==> src/rtl/parking_pkg.sv <==
// Purpose: shared types and defaults for the parking-lot occupancy and display stages.
// Latency: n/a (types, constants and a constant-only helper).
// Backpressure: n/a.
package parking_pkg;

    // Entry-barrier FSM encoding.
    typedef enum logic {
        CERRADA = 1'b0,
        ABIERTA = 1'b1
    } barrier_state_t;

    // Defaults shared with the display stage.
    localparam int CAPACIDAD_DEF   = 20;
    localparam int OPEN_CYCLES_DEF = 50;

    // Elaboration-time BCD of a constant 0..99, used for reset values only.
    function automatic logic [7:0] bcd_const(input int v);
        return {4'(v / 10), 4'(v % 10)};
    endfunction

endpackage

==> src/rtl/parking_occupancy_counter_bin2bcd_2dig.sv <==
// Purpose: combinational 7-bit binary (0..99) to two BCD digits.
// Latency: 0 cycles (pure combinational).
// Backpressure: none; no handshake.
//
// Ports:
//   bin  in  7  binary value, 0..99 (values above 99 are out of range)
//   bcd  out 8  [7:4] tens digit, [3:0] units digit
module bin2bcd_2dig (
    input  logic [6:0] bin,
    output logic [7:0] bcd
);

    logic [3:0] tens;
    logic [3:0] units;

    // Ascending threshold scan: the last threshold that bin reaches wins,
    // which yields the tens digit without a divider.
    always_comb begin
        tens  = 4'd0;
        units = bin[3:0];
        for (int i = 1; i <= 9; i++) begin
            if (bin >= 7'(10 * i)) begin
                tens  = 4'(i);
                units = 4'(bin - 7'(10 * i));
            end
        end
    end

    assign bcd = {tens, units};

endmodule

==> src/rtl/parking_occupancy_counter.sv <==
// Purpose: lot occupancy/free counters, full/empty flags, reject/underflow pulses, timed entry barrier.
// Latency: 1 cycle; an input pulse sampled at edge N is reflected on every output after edge N.
// Backpressure: none; every pulse is consumed, an entry while full is rejected (rechazo) and an exit while empty is flagged (error_salida).
//
// Ports:
//   clk           in   1      rising-edge clock
//   reset_n       in   1      asynchronous active-low reset
//   entrada       in   1      1-cycle pulse, a vehicle completed entry
//   salida        in   1      1-cycle pulse, a vehicle completed exit
//   ocupados      out  CNT_W  occupied spaces
//   libres        out  CNT_W  free spaces (CAPACIDAD - ocupados)
//   libres_bcd    out  8      free spaces as two BCD digits
//   lleno         out  1      ocupados == CAPACIDAD
//   vacio         out  1      ocupados == 0
//   rechazo       out  1      1-cycle pulse, entry arrived while full
//   error_salida  out  1      1-cycle pulse, exit arrived while empty
//   barrera       out  1      entry barrier open command
module parking_occupancy_counter
    import parking_pkg::*;
#(
    parameter int CAPACIDAD   = CAPACIDAD_DEF,
    parameter int OPEN_CYCLES = OPEN_CYCLES_DEF,
    parameter int CNT_W       = 7
) (
    input  logic             clk,
    input  logic             reset_n,
    input  logic             entrada,
    input  logic             salida,
    output logic [CNT_W-1:0] ocupados,
    output logic [CNT_W-1:0] libres,
    output logic [7:0]       libres_bcd,
    output logic             lleno,
    output logic             vacio,
    output logic             rechazo,
    output logic             error_salida,
    output logic             barrera
);

    localparam logic [CNT_W-1:0] CAP     = CNT_W'(CAPACIDAD);
    localparam logic [15:0]      T_LOAD  = 16'(OPEN_CYCLES - 1);
    localparam logic [7:0]       BCD_RST = bcd_const(CAPACIDAD);

    // ------------------------------------------------------------------
    // Event decode. Simultaneous entry and exit cancel each other.
    // ------------------------------------------------------------------
    logic ent_only, sal_only;
    logic full_now, empty_now;
    logic accept, reject, dec, underflow;

    assign ent_only  = entrada & ~salida;
    assign sal_only  = salida & ~entrada;
    assign full_now  = (ocupados == CAP);
    assign empty_now = (ocupados == '0);
    assign accept    = ent_only & ~full_now;
    assign reject    = ent_only & full_now;
    assign dec       = sal_only & ~empty_now;
    assign underflow = sal_only & empty_now;

    // ------------------------------------------------------------------
    // Next-state count; every derived output is computed from it so the
    // registered values are mutually consistent in the same cycle.
    // ------------------------------------------------------------------
    logic [CNT_W-1:0] ocup_nxt;
    logic [CNT_W-1:0] libres_nxt;
    logic [7:0]       bcd_nxt;

    always_comb begin
        ocup_nxt = ocupados;
        if (accept) begin
            ocup_nxt = ocupados + CNT_W'(1);
        end else if (dec) begin
            ocup_nxt = ocupados - CNT_W'(1);
        end
    end

    assign libres_nxt = CAP - ocup_nxt;

    bin2bcd_2dig u_bin2bcd (
        .bin (7'(libres_nxt)),
        .bcd (bcd_nxt)
    );

    always_ff @(posedge clk or negedge reset_n) begin
        if (!reset_n) begin
            ocupados     <= '0;
            libres       <= CAP;
            libres_bcd   <= BCD_RST;
            lleno        <= 1'b0;
            vacio        <= 1'b1;
            rechazo      <= 1'b0;
            error_salida <= 1'b0;
        end else begin
            ocupados     <= ocup_nxt;
            libres       <= libres_nxt;
            libres_bcd   <= bcd_nxt;
            lleno        <= (ocup_nxt == CAP);
            vacio        <= (ocup_nxt == '0);
            rechazo      <= reject;
            error_salida <= underflow;
        end
    end

    // ------------------------------------------------------------------
    // Barrier FSM. The timer holds the number of further open cycles
    // after the current one; an accepted entry reloads it in either state.
    // ------------------------------------------------------------------
    barrier_state_t state, state_nxt;
    logic [15:0]    timer, timer_nxt;

    always_ff @(posedge clk or negedge reset_n) begin
        if (!reset_n) begin
            state <= CERRADA;
            timer <= '0;
        end else begin
            state <= state_nxt;
            timer <= timer_nxt;
        end
    end

    always_comb begin
        state_nxt = state;
        timer_nxt = timer;
        case (state)
            CERRADA: begin
                if (accept) begin
                    state_nxt = ABIERTA;
                    timer_nxt = T_LOAD;
                end
            end
            ABIERTA: begin
                if (accept) begin
                    timer_nxt = T_LOAD;
                end else if (timer == '0) begin
                    state_nxt = CERRADA;
                end else begin
                    timer_nxt = timer - 16'd1;
                end
            end
            default: begin
                state_nxt = CERRADA;
                timer_nxt = '0;
            end
        endcase
    end

    // state is a flop, so barrera is a registered output.
    assign barrera = (state == ABIERTA);

endmodule

==> config.mk <==
export PLATFORM = asap7
export DESIGN_NAME = parking_occupancy_counter
export DESIGN_NICKNAME = d
export VERILOG_FILES = /design/src/rtl/parking_pkg.sv /design/src/rtl/parking_occupancy_counter_bin2bcd_2dig.sv /design/src/rtl/parking_occupancy_counter.sv
export SDC_FILE = /design/constraint.sdc
export NUM_CORES = 1
export LEC_CHECK = 0
export BUFFER_PORTS_ARGS = -buffer_cell BUFx4_ASAP7_75t_R
export CAP_MARGIN = 20
export CORE_MARGIN = 2
export CORE_UTILIZATION = 54
export CORNER = WC
export CTS_CLUSTER_SIZE = 24
export DETAILED_ROUTE_END_ITERATION = 6
export PLACE_DENSITY = 0.78
export SETUP_SLACK_MARGIN = 50.0
export SLEW_MARGIN = 10
export SYNTH_ARGS = -nofsm -noshare
export SYNTH_HDL_FRONTEND = slang
export SYNTH_SLANG_ARGS = --single-unit
==> constraint.sdc <==
# times in ps, capacitances in fF
create_clock -name clk -period 605 [get_ports clk]
set_input_delay 60.5 -clock clk [delete_from_list [all_inputs] [get_ports clk]]
set_output_delay 60.5 -clock clk [all_outputs]
set_load 1 [all_outputs]
==> summary.txt, run 1 <==
Clock tree
  • H-tree depth: 2
  • Clk Latency, worst-skew pair: 85 ps
  • CTS Buffer Depth: 2
  • Clock sinks: 41
  • CTS tree: done
  • Root buffer cell: BUFx2
  • Num CTS Buffers: 5
  • Clock-pin slew on the worst setup and hold paths: 66 ps

Routing
  • Via/cell ratio: about 6.4
  • Routed vias: 3356
  • Initial DRC Count: 80
  • Drt first pass iters: 4
  • # DRC: 0
  • Routed WL: 838 um
  • Detailed-route wire length per cell: 1.60 um
  • Final ANT Viol Nets: 0

Floorplan
  • Initial Util: 0.560
  • I/O Pins: 31
  • Die width: 12.9 um
  • Core area: between 70 and 80 um2
  • Chip Height: 12.9 um
  • Rows: 32
  • Die area: 166 um2

Run
  • MaxCap Viol Count: 0

STA
  • Sum Neg Setup Slack: -139 ps
  • Final setup vio count: 5
  • Slew @ Worst Pin: between 150 and 200 ps
  • Fmax: 1560 MHz
  • Min Hold Slack: 11.5 ps
  • Slew Viols, Final: 0
  • RSZ-0062 raised after global routing: yes
  • Headroom to the max-slew limit: 0.444
  • Clk_skew: 8.83 ps
  • Post-layout min period: 643 ps
  • Final hold vios: 0
  • Final period util: 1.06
  • Setup ws final: -37.9 ps

Run status
  • Status: complete, but fails checks
  • Failing checks: negative setup slack

Cells and area
  • Final cell count without fillers: 525
  • Area Growth Syn to Fin: 31.2%
  • # diodes: 0
  • Layout fillers: 397
  • Seq. cell area: 15.5 um2
  • Nets: around 460
  • Area of the multi-input gates: 23.8 um2
  • Share of post-route cells with drive strength above 1: 0.484

Yosys
  • Ys async rst share: 1.00
  • Mapped Avg Cell Area: 0.136 um2
  • Sequential share of the synthesized area: 0.365
  • Post-synth top flop: DFFASRHQNx1
  • Post-Synthesis Cells: 313
  • Yosys reg bits: 41
  • Ys Warns: 1
  • Most instantiated cells after synthesis: DFFASRHQNx1 (41), INVx1 (35), AND2x2 (26)
  • Count leader, synth: DFFASRHQNx1
  • Cell taking the most area after synthesis: DFFASRHQNx1
  • Top cells by area, synth: DFFASRHQNx1 (37%), AND2x2 (5.3%), OA21x2 (4.8%)
  • Share of the synthesized area in the top cell type: 0.365
  • Unique masters post-synth: 42
  • Mapped Area: 42.6 um2

Power
  • Maximum vdd drop: 3540 uV
  • Leakage: 604 nW
  • Power density over the cells: 10100 nW/um2

Placed design
  • Routability congestion estimate: just under 0.6
  • Dpl hpwl: 658 um
  • Cells after DPL: roughly 500
  • Port buffer count: 30

GRT
  • Overall Global Routing Usage: 0.0622
  • Number of global-route vias before repair: 3058
  • Largest net degree at the start of global routing: 42
  • First-pass GRT wire length: roughly 1.4 mm
  • Global route total overflow: 0

Worst setup path
  • Flop-to-flop setup slack: -38 ps
  • CP Max Fanout: 5
  • Worst r2r src: ocupados[1]
  • Register-to-Register Path Depth: 12
  • CP required: 660 ps
  • CP Capture Type: flop
  • Worst setup SP type: flop
  • WS Path Type: reg -> reg
  • Crit path DAT: 697 ps
  • Reg-to-Reg End: libres_bcd[3]

Min path
  • Hold crit path type: in -> async
[worst max-delay path: stages, from the launching register on]
cell         delay, ps
DFFASRHQNx1        109
BUFx3               44
NAND3x1             24
OR5x1               83
AND3x1              38
NOR2x1              36
INVx4               16
OR4x1               50
OA211x2             54
AO21x1              34
OA211x2             53
OR3x1               46
AOI221x1            22
[layout by cell type (no fill, tap or decap), types with 2 or more instances in the layout]
cell         count
OR2x2            5
NAND2x1         21
AOI22x1          5
AND4x1           4
AND5x2           3
AOI221x1         3
DFFASRHQNx1     41
OA21x2          20
XNOR2x2         12
OR4x1            6
INVx1           35
NOR3x1           2
NOR2x1          10
AND2x4           2
AND3x2           2
AO221x1          4
OR3x1            6
NOR2x2           2
AO21x1          18
NAND3x1          2
INVx3            4
BUFx2           67
AO32x1           4
XOR2x2           3
BUFx6f           5
OR5x1            4
TIEHIx1         41
INVx2            3
AOI211x1         3
BUFx3           23
BUFx4           30
AND2x2          26
OA211x2          6
AND3x1          15
AO21x2           2
AO31x2           2
XNOR2x1          2
AOI21x1          9
[sequential cells by signal, summed over array words and instances, names as in the netlist]
signal and cells:
ocupados 6, barrera 1, libres 6, timer 16, vacio 1, error_salida 1, libres_bcd 8, lleno 1
rechazo 1
[layout make-up]
cell class,instances,area share
tap,64,0.0334
tie,41,0.0321
sequential,41,0.278
inverter,41,0.0347
clock inverter,3,0.00470
clock buffer,5,0.00652
timing repair buffer,120,0.185
multi-input combinational,210,0.426
[per-stage QoR]
| step | total power [W] | worst slack, ps | cell area, um2 | utilization |
|---|---|---|---|---|
| after global placement | 0.000499 | -36.5 | 53.2 | 0.700 |
| after global routing | 0.000585 | -51.8 | 55.9 | 0.735 |
| after floorplan | 0.000394 | -68.7 | 44.8 | - |
| after detailed placement | 0.000503 | -47.9 | 53.2 | 0.700 |
| final | 0.000562 | -37.9 | 55.9 | 0.735 |
| after CTS | 0.000554 | -34.6 | 55.2 | 0.726 |
[per-layer routing]
layer,up-vias,track usage,wire (um),part of all wire
M6,0,0,0,0
M7,-,0,0,0
M1,1321,-,-,-
M5,0,0.0121,14,0.017
M2,1802,0.139,301,0.36
M3,208,0.129,428,0.51
M4,25,0.0207,94,0.11
[report_power, final]
group	switching, W	total, W	internal (W)
Combinational	0.000194	0.000431	0.000237
Clock	0.0000229	0.0000318	0.00000894
Sequential	0.0000109	0.0000990	0.0000879
Total	0.000228	0.000562	0.000334
[kinds of logic after synthesis]
family          count (synthesis)  share of synthesized area
simple gates                  113                      0.253
compound gates                 80                      0.225
buf+inv                        61                     0.0914
flops                          41                      0.365
xor+xnor                       17                     0.0647
other cells                     1                    0.00103
[how the worst max path moves through the flow]
stage | startpoint | end | slack, ps | cells after the start
final | ocupados[1] | libres_bcd[3] | -38 | 12
after global routing | ocupados[1] | libres_bcd[3] | -52 | 12
after CTS | libres_bcd[0] | libres_bcd[3] | -35 | 11
after detailed placement | ocupados[1] | libres_bcd[1] | -48 | 12
after global placement | ocupados[1] | libres_bcd[1] | -36 | 12
after floorplan | ocupados[1] | libres_bcd[3] | -69 | 13
[what timing repair did]
action                     in CTS  in global routing
setup buffers                  12                  5
pin swaps                      14                  8
resized for setup              14                  7
hold endpoints to repair       37                  0
setup endpoints to repair      11                  9
hold buffers                    1                  0
Power figures use the tool's default switching activity.
==> inputs of run 2 (changes only) <==
- SETUP_SLACK_MARGIN: 50.0 -> 2.0
==> run 2 against run 1 <==
Against the previous run:
- fmax is 0.42% higher
- clock power is essentially flat
- via count is 2.8% lower
- highest routed layer unchanged
- the run still ends with negative setup slack unresolved
- final cell count down 2.1%
- routed wire length down 0.60%
- combinational power decreased by 1%
- utilization shrank 1.3 points
- total power shrank 1.2%
- clock skew rose by 4.3 ps
- first-iteration DRC count up 24%
- largest power group unchanged
- sequential power shrank 0.7%
- design area decreased by 1.7%
==> summary.txt, run 2 (synthesis results as in run 1) <==
Placed design
  • Routability congestion estimate: 0.570 (-2.4%)
  • Place WS: -36.0 ps (+11.9 ps)
  • Dpl hpwl: 675 um (+2.6%)
  • Port buffer count: 30 (unchanged)

Power
  • Power density over the cells: 10100 nW/um2 (+0.59%)
  • Sw Pwr: 0.000227 W (-0.43%)
  • Sw Ratio: 0.408 (+0.00300)
  • Clk pwr share: 0.057 (about the same)
  • Leakage: 594 nW (-1.7%)
  • Logic pwr share: 0.766 (about the same)
  • Sequential share of power: 0.177 (about the same)
  • Pwr Total: 0.000556 W (-1.2%)
  • Cell-internal power: 0.000328 W (-1.7%)
  • Maximum vdd drop: 3310 uV (-6.5%)

Cells and area
  • Most frequent cells in the layout: BUFx2 (54), DFFASRHQNx1 (41), TIEHIx1 (41)
  • Final core occ: 0.722 (-0.0128)
  • Area Growth Syn to Fin: 28.9%
  • Layout fillers: 403 (+1.5%)
  • Most flops, register: timer
  • # diodes: 0 (unchanged)
  • Most common cell after layout, fill and taps aside: BUFx2
  • Largest regs: timer (16), libres_bcd (8)
  • Nets: 453 (-2.4%)
  • Share of post-route cells with drive strength above 1: 0.469 (-0.0148)
  • Max reg flops: 16 (unchanged)

Worst setup path
  • CP max stage delay: 115 ps (+5 ps)
  • Worst path depth: 11 (-1)
  • Crit-path cells: OR3x1, OR4x1, AND3x1, NOR2x1, INVx4, OR4x1, OA211x2, AO21x1, OA211x2, OR3x1, AOI221x1
  • WS Path Type: reg -> reg
  • Worst setup SP type: flop
  • CP Capture Type: flop
  • CP Max Fanout: 4 (-1)
  • CP top delay family: simple AND/OR/NAND/NOR gates
  • Slowest cell on the critical path: DFFASRHQNx1
  • CP required: 663 ps (+3 ps)
  • Flop-to-flop setup slack: -35 ps (+3 ps)
  • Register-to-Register Path Depth: 11 (-1)
  • Buf+Inv Stages, Crit Path: 1 (-1)
  • Crit path DAT: 698 ps (about the same)
  • Reg-to-Reg End: libres_bcd[3]
  • Worst r2r src: ocupados[1]

Floorplan
  • Core area: 76.0 um2 (unchanged)
  • Die area: 166 um2 (unchanged)
  • Rows: 32 (unchanged)
  • I/O Pins: 31 (unchanged)
  • Chip Height: 12.9 um (unchanged)
  • Die width: 12.9 um (unchanged)
  • Initial Util: 0.560 (unchanged)

Routing
  • Routed WL: 833 um (-0.60%)
  • # DRC: 0 (unchanged)
  • Via/cell ratio: 6.35 (-0.69%)
  • Routed vias: 3263 (-2.8%)
  • Drt first pass iters: 3 (-1)
  • Final ANT Viol Nets: 0 (unchanged)
  • Detailed-route wire length per cell: 1.62 um (+1.5%)
  • Initial DRC Count: 99 (+24%)

Clock tree
  • CTS tree: done
  • Root buffer cell: BUFx2
  • Clock-pin slew on the worst setup and hold paths: 66 ps (about the same)
  • Clock sinks: 41 (unchanged)
  • Num CTS Buffers: 5 (unchanged)
  • H-tree depth: 2 (unchanged)
  • CTS Buffer Depth: 2 (unchanged)
  • Clk Latency, worst-skew pair: 86 ps (about the same)

STA
  • Post-layout min period: 640 ps (-2.68 ps)
  • Slew Viols, Final: 0 (unchanged)
  • RSZ-0062 raised after global routing: yes
  • Min Hold Slack: 13.8 ps (+2.30 ps)
  • Final hold vios: 0 (unchanged)
  • Final period util: 1.06 (-0.00443)
  • Slew @ Worst Pin: 172 ps (-6.29 ps)
  • Setup ws final: -35.3 ps (+2.68 ps)
  • Final setup vio count: 4 (-1)
  • Fmax: 1560 MHz (+0.42%)
  • Headroom to the max-slew limit: 0.463 (+0.0196)
  • Clk_skew: 13.2 ps (+4.33 ps)

GRT
  • Number of global-route vias before repair: 3105 (+1.5%)
  • Largest net degree at the start of global routing: 42 (unchanged)
  • Global route total overflow: 0 (unchanged)
  • First-pass GRT wire length: 1.42 mm (+1.8%)
  • Overall Global Routing Usage: 0.0634 (+0.00117)

Min path
  • Hold crit path type: in -> async

Run
  • MaxCap Viol Count: 0 (unchanged)

Run status
  • Failing checks: negative setup slack
  • Status: complete, but fails checks
## run 2: power by group through the flow
| stage | Clock, W | Combinational [W] | Sequential, W |
|---|---|---|---|
| 2_1_floorplan | 0 | 0.000292 | 0.000101 |
| 3_3_place_gp | 0 | 0.000400 | 0.0000993 |
| 3_5_place_dp | 0 | 0.000405 | 0.000100 |
| 4_1_cts | 0.0000321 | 0.000418 | 0.0000984 |
| 5_1_grt | 0.0000345 | 0.000444 | 0.0000999 |
| 6_report | 0.0000319 | 0.000425 | 0.0000983 |
## run 2: routing by layer
metal	track usage	share of wire	wire, um
M7	0	0	0
M3	0.134	0.52	430
M4	0.0243	0.10	87
M2	0.138	0.36	303
M6	0	0	0
M5	0.0101	0.013	11
## run 2: layout make-up
type / instances / area (um2) / share of cell area
multi-input combinational: 210 / 23.4 / 0.426
sequential: 41 / 15.5 / 0.283
timing repair buffer: 109 / 9.70 / 0.177
inverter: 41 / 1.97 / 0.0359
tap: 64 / 1.87 / 0.0340
tie: 41 / 1.79 / 0.0327
clock buffer: 5 / 0.365 / 0.00664
clock inverter: 3 / 0.262 / 0.00478
## run 2: repair_timing
item	in CTS	in global routing
setup buffers	4	3
gates resized for setup	18	6
setup endpoints to repair	4	5
pin swaps	20	18
endpoints found under the hold margin	30	0
hold buffers	1	0
## run 2: worst max-delay path by stage
stage / to / from / slack, ps
global route: libres_bcd[3] / ocupados[1] / -52
global placement: libres_bcd[1] / libres_bcd[0] / -29
finish: libres_bcd[3] / ocupados[1] / -35
detailed placement: libres_bcd[1] / libres_bcd[0] / -36
CTS: libres_bcd[1] / ocupados[1] / -28
floorplan: libres_bcd[3] / ocupados[1] / -69
## run 2: through the flow
step | area, um2 | TNS (ps) | instances
global placement | 52.9 | -97.9 | 498
detailed placement | 52.9 | -127 | 498
global route | 54.9 | -187 | 514
CTS | 54.4 | -98.7 | 511
finish | 54.9 | -123 | 514
floorplan | 44.4 | -190 | 353
==> inputs of run 3 (changes only) <==
==> constraint.sdc (replaced) <==
# times in ps, capacitances in fF
create_clock -name clk -period 605 [get_ports clk]
set_input_delay 121 -clock clk [delete_from_list [all_inputs] [get_ports clk]]
set_output_delay 121 -clock clk [all_outputs]
set_load 1 [all_outputs]
==> run 3 against run 2 <==
Against the previous run:
- the run still ends with negative setup slack unresolved
- critical endpoint unchanged
- largest cell class unchanged
- critical path depth fell by 1
- fmax fell by 1.7%
- global-route usage rose by 0.10 points
- worst hold slack improved by 36 ps
- routed wire length rose by 3.5%
- critical path type unchanged
==> summary.txt, run 3 (synthesis results as in run 1) <==
Clock tree
  • Root buffer cell: BUFx2
  • # hold bufs at CTS: 0 (-1)
  • Num CTS Buffers: 5 (unchanged)
  • Clk Latency, worst-skew pair: 86 ps (about the same)
  • CTS Buffer Depth: 2 (unchanged)
  • CTS tree: done
  • H-tree depth: 2 (unchanged)
  • Clock sinks: 41 (unchanged)
  • Clock-pin slew on the worst setup and hold paths: 69 ps (+3 ps)

GRT
  • Largest net degree at the start of global routing: 42 (unchanged)
  • Number of global-route vias before repair: 3132 (+0.87%)
  • Global route total overflow: 0 (unchanged)
  • Overall Global Routing Usage: 0.0645 (+0.00104)
  • First-pass GRT wire length: 1.44 mm (+1.3%)

Power
  • Power density over the cells: 9970 nW/um2 (-1.5%)
  • Leakage: 605 nW (+1.7%)
  • Maximum vdd drop: 3160 uV (-4.7%)

Cells and area
  • Final cell count without fillers: 527 (+2.5%)
  • Nets: 466 (+2.9%)
  • Largest regs: timer (16), libres_bcd (8)
  • Layout fillers: 400 (-0.74%)
  • Most common cell after layout, fill and taps aside: BUFx2
  • Most flops, register: timer
  • Area Growth Syn to Fin: 30.2%
  • Max reg flops: 16 (unchanged)
  • Final core occ: 0.729 (+0.00729)
  • Most frequent cells in the layout: BUFx2 (74), DFFASRHQNx1 (41), TIEHIx1 (41)
  • Share of post-route cells with drive strength above 1: 0.475 (+0.00627)
  • # diodes: 0 (unchanged)

STA
  • Headroom to the max-slew limit: 0.454 (-0.00929)
  • Min Hold Slack: 49.6 ps (+35.8 ps)
  • RSZ-0062 raised after global routing: yes
  • Slew Viols, Final: 0 (unchanged)
  • Slew @ Worst Pin: 175 ps (+2.97 ps)
  • Sum Neg Setup Slack: -166 ps (-42.4 ps)
  • Final hold vios: 0 (unchanged)
  • Clk_skew: 11.7 ps (-1.43 ps)
  • Fmax: 1540 MHz (-1.7%)
  • Final setup vio count: 4 (unchanged)
  • Final period util: 1.08 (+0.0178)
  • Post-layout min period: 651 ps (+10.8 ps)
  • Setup ws final: -46.0 ps (-10.8 ps)

Routing
  • Initial DRC Count: 43 (-57%)
  • Drt first pass iters: 3 (unchanged)
  • Routed vias: 3286 (+0.70%)
  • Via/cell ratio: 6.24 (-1.8%)
  • Detailed-route wire length per cell: 1.64 um (+0.93%)
  • # DRC: 0 (unchanged)
  • Routed WL: 862 um (+3.5%)
  • Final ANT Viol Nets: 0 (unchanged)

Worst setup path
  • WS Path Type: reg -> reg
  • CP required: 657 ps (-6 ps)
  • Crit path DAT: 703 ps (+5 ps)
  • CP Max Fanout: 5 (+1)
  • Register-to-Register Path Depth: 10 (-1)
  • CP Capture Type: flop
  • Worst setup SP type: flop

Placed design
  • Dpl hpwl: 701 um (+3.8%)
  • Cells after DPL: 512 (+2.8%)
  • Port buffer count: 30 (unchanged)
  • Routability congestion estimate: 0.580 (+1.6%)

Floorplan
  • Core area: 76.0 um2 (unchanged)
  • Die width: 12.9 um (unchanged)
  • Initial Util: 0.560 (unchanged)
  • Die area: 166 um2 (unchanged)
  • Chip Height: 12.9 um (unchanged)
  • Rows: 32 (unchanged)
  • I/O Pins: 31 (unchanged)

Run status
  • Failing checks: negative setup slack
  • Status: complete, but fails checks

Run
  • MaxCap Viol Count: 0 (unchanged)

Min path
  • Hold crit path type: in -> async
==> run 3: changes by cell type in the layout (fill, tap and decap cells not counted), sizes merged <==
cell  change
BUF      +13
==> run 3: final cells by class <==
type,instances,area [um2],share of cell area
Sequential cell,41,15.5,0.280
Timing Repair Buffer,122,10.5,0.189
Inverter,41,1.94,0.0350
Multi-Input combinational cell,210,23.2,0.419
Tap cell,64,1.87,0.0337
Clock inverter,3,0.262,0.00473
Tie cell,41,1.79,0.0323
Clock buffer,5,0.365,0.00657
==> run 3: power breakdown <==
group | internal, W | total (W) | switching [W]
Sequential | 0.0000879 | 0.0000993 | 0.0000113
Combinational | 0.000229 | 0.000421 | 0.000192
Clock | 0.00000894 | 0.0000319 | 0.0000229
==> run 3: path summary, 6_finish.rpt <==
path / from / endpoint / slack [ps]
setup / recovery: ocupados[2] / libres_bcd[3] / -46
hold / removal: reset_n / timer[7] / 50
min in group clk: timer[15] / timer[15] / 88
max in group asynchronous: reset_n / libres_bcd[5] / 465
setup reg to reg: ocupados[2] / libres_bcd[3] / -46
hold reg to reg: timer[15] / timer[15] / 88
==> run 3: metrics by stage <==
step,instance area [um2],worst slack (ps),total power [W]
5_1_grt,55.4,-59.2,0.000574
3_3_place_gp,54.0,-54.0,0.000505
6_report,55.4,-46.0,0.000553
2_1_floorplan,44.5,-69.8,0.000393
4_1_cts,55.0,-39.9,0.000545
3_5_place_dp,54.0,-63.0,0.000510
==> run 3: repair_timing <==
item | in CTS | in global routing
setup buffers | 4 | 3
pin swaps | 9 | 2
setup endpoints to repair | 5 | 5
hold endpoints to repair | 0 | 0
gates resized for setup | 6 | 5
==> run 3: worst max-delay path, cell delays in order, from the launching register on <==
cell and delay [ps]:
DFFASRHQNx1 116, OR3x1 64, OR4x1 84, OA21x2 44, OR3x1 59, AND2x4 45
OA211x2 49, AO21x1 34, OA211x2 52, OR3x1 46, AOI221x1 22
==> run 3: metal layers <==
layer  global-route usage  wire (um)  up-vias
M7                0.00175          2        -
M2                  0.139        316     1778
M4                 0.0204         80       18
M6               0.000373          0        2
M3                  0.138        448      160
M1                      -          -     1326
M5                 0.0126         15        2
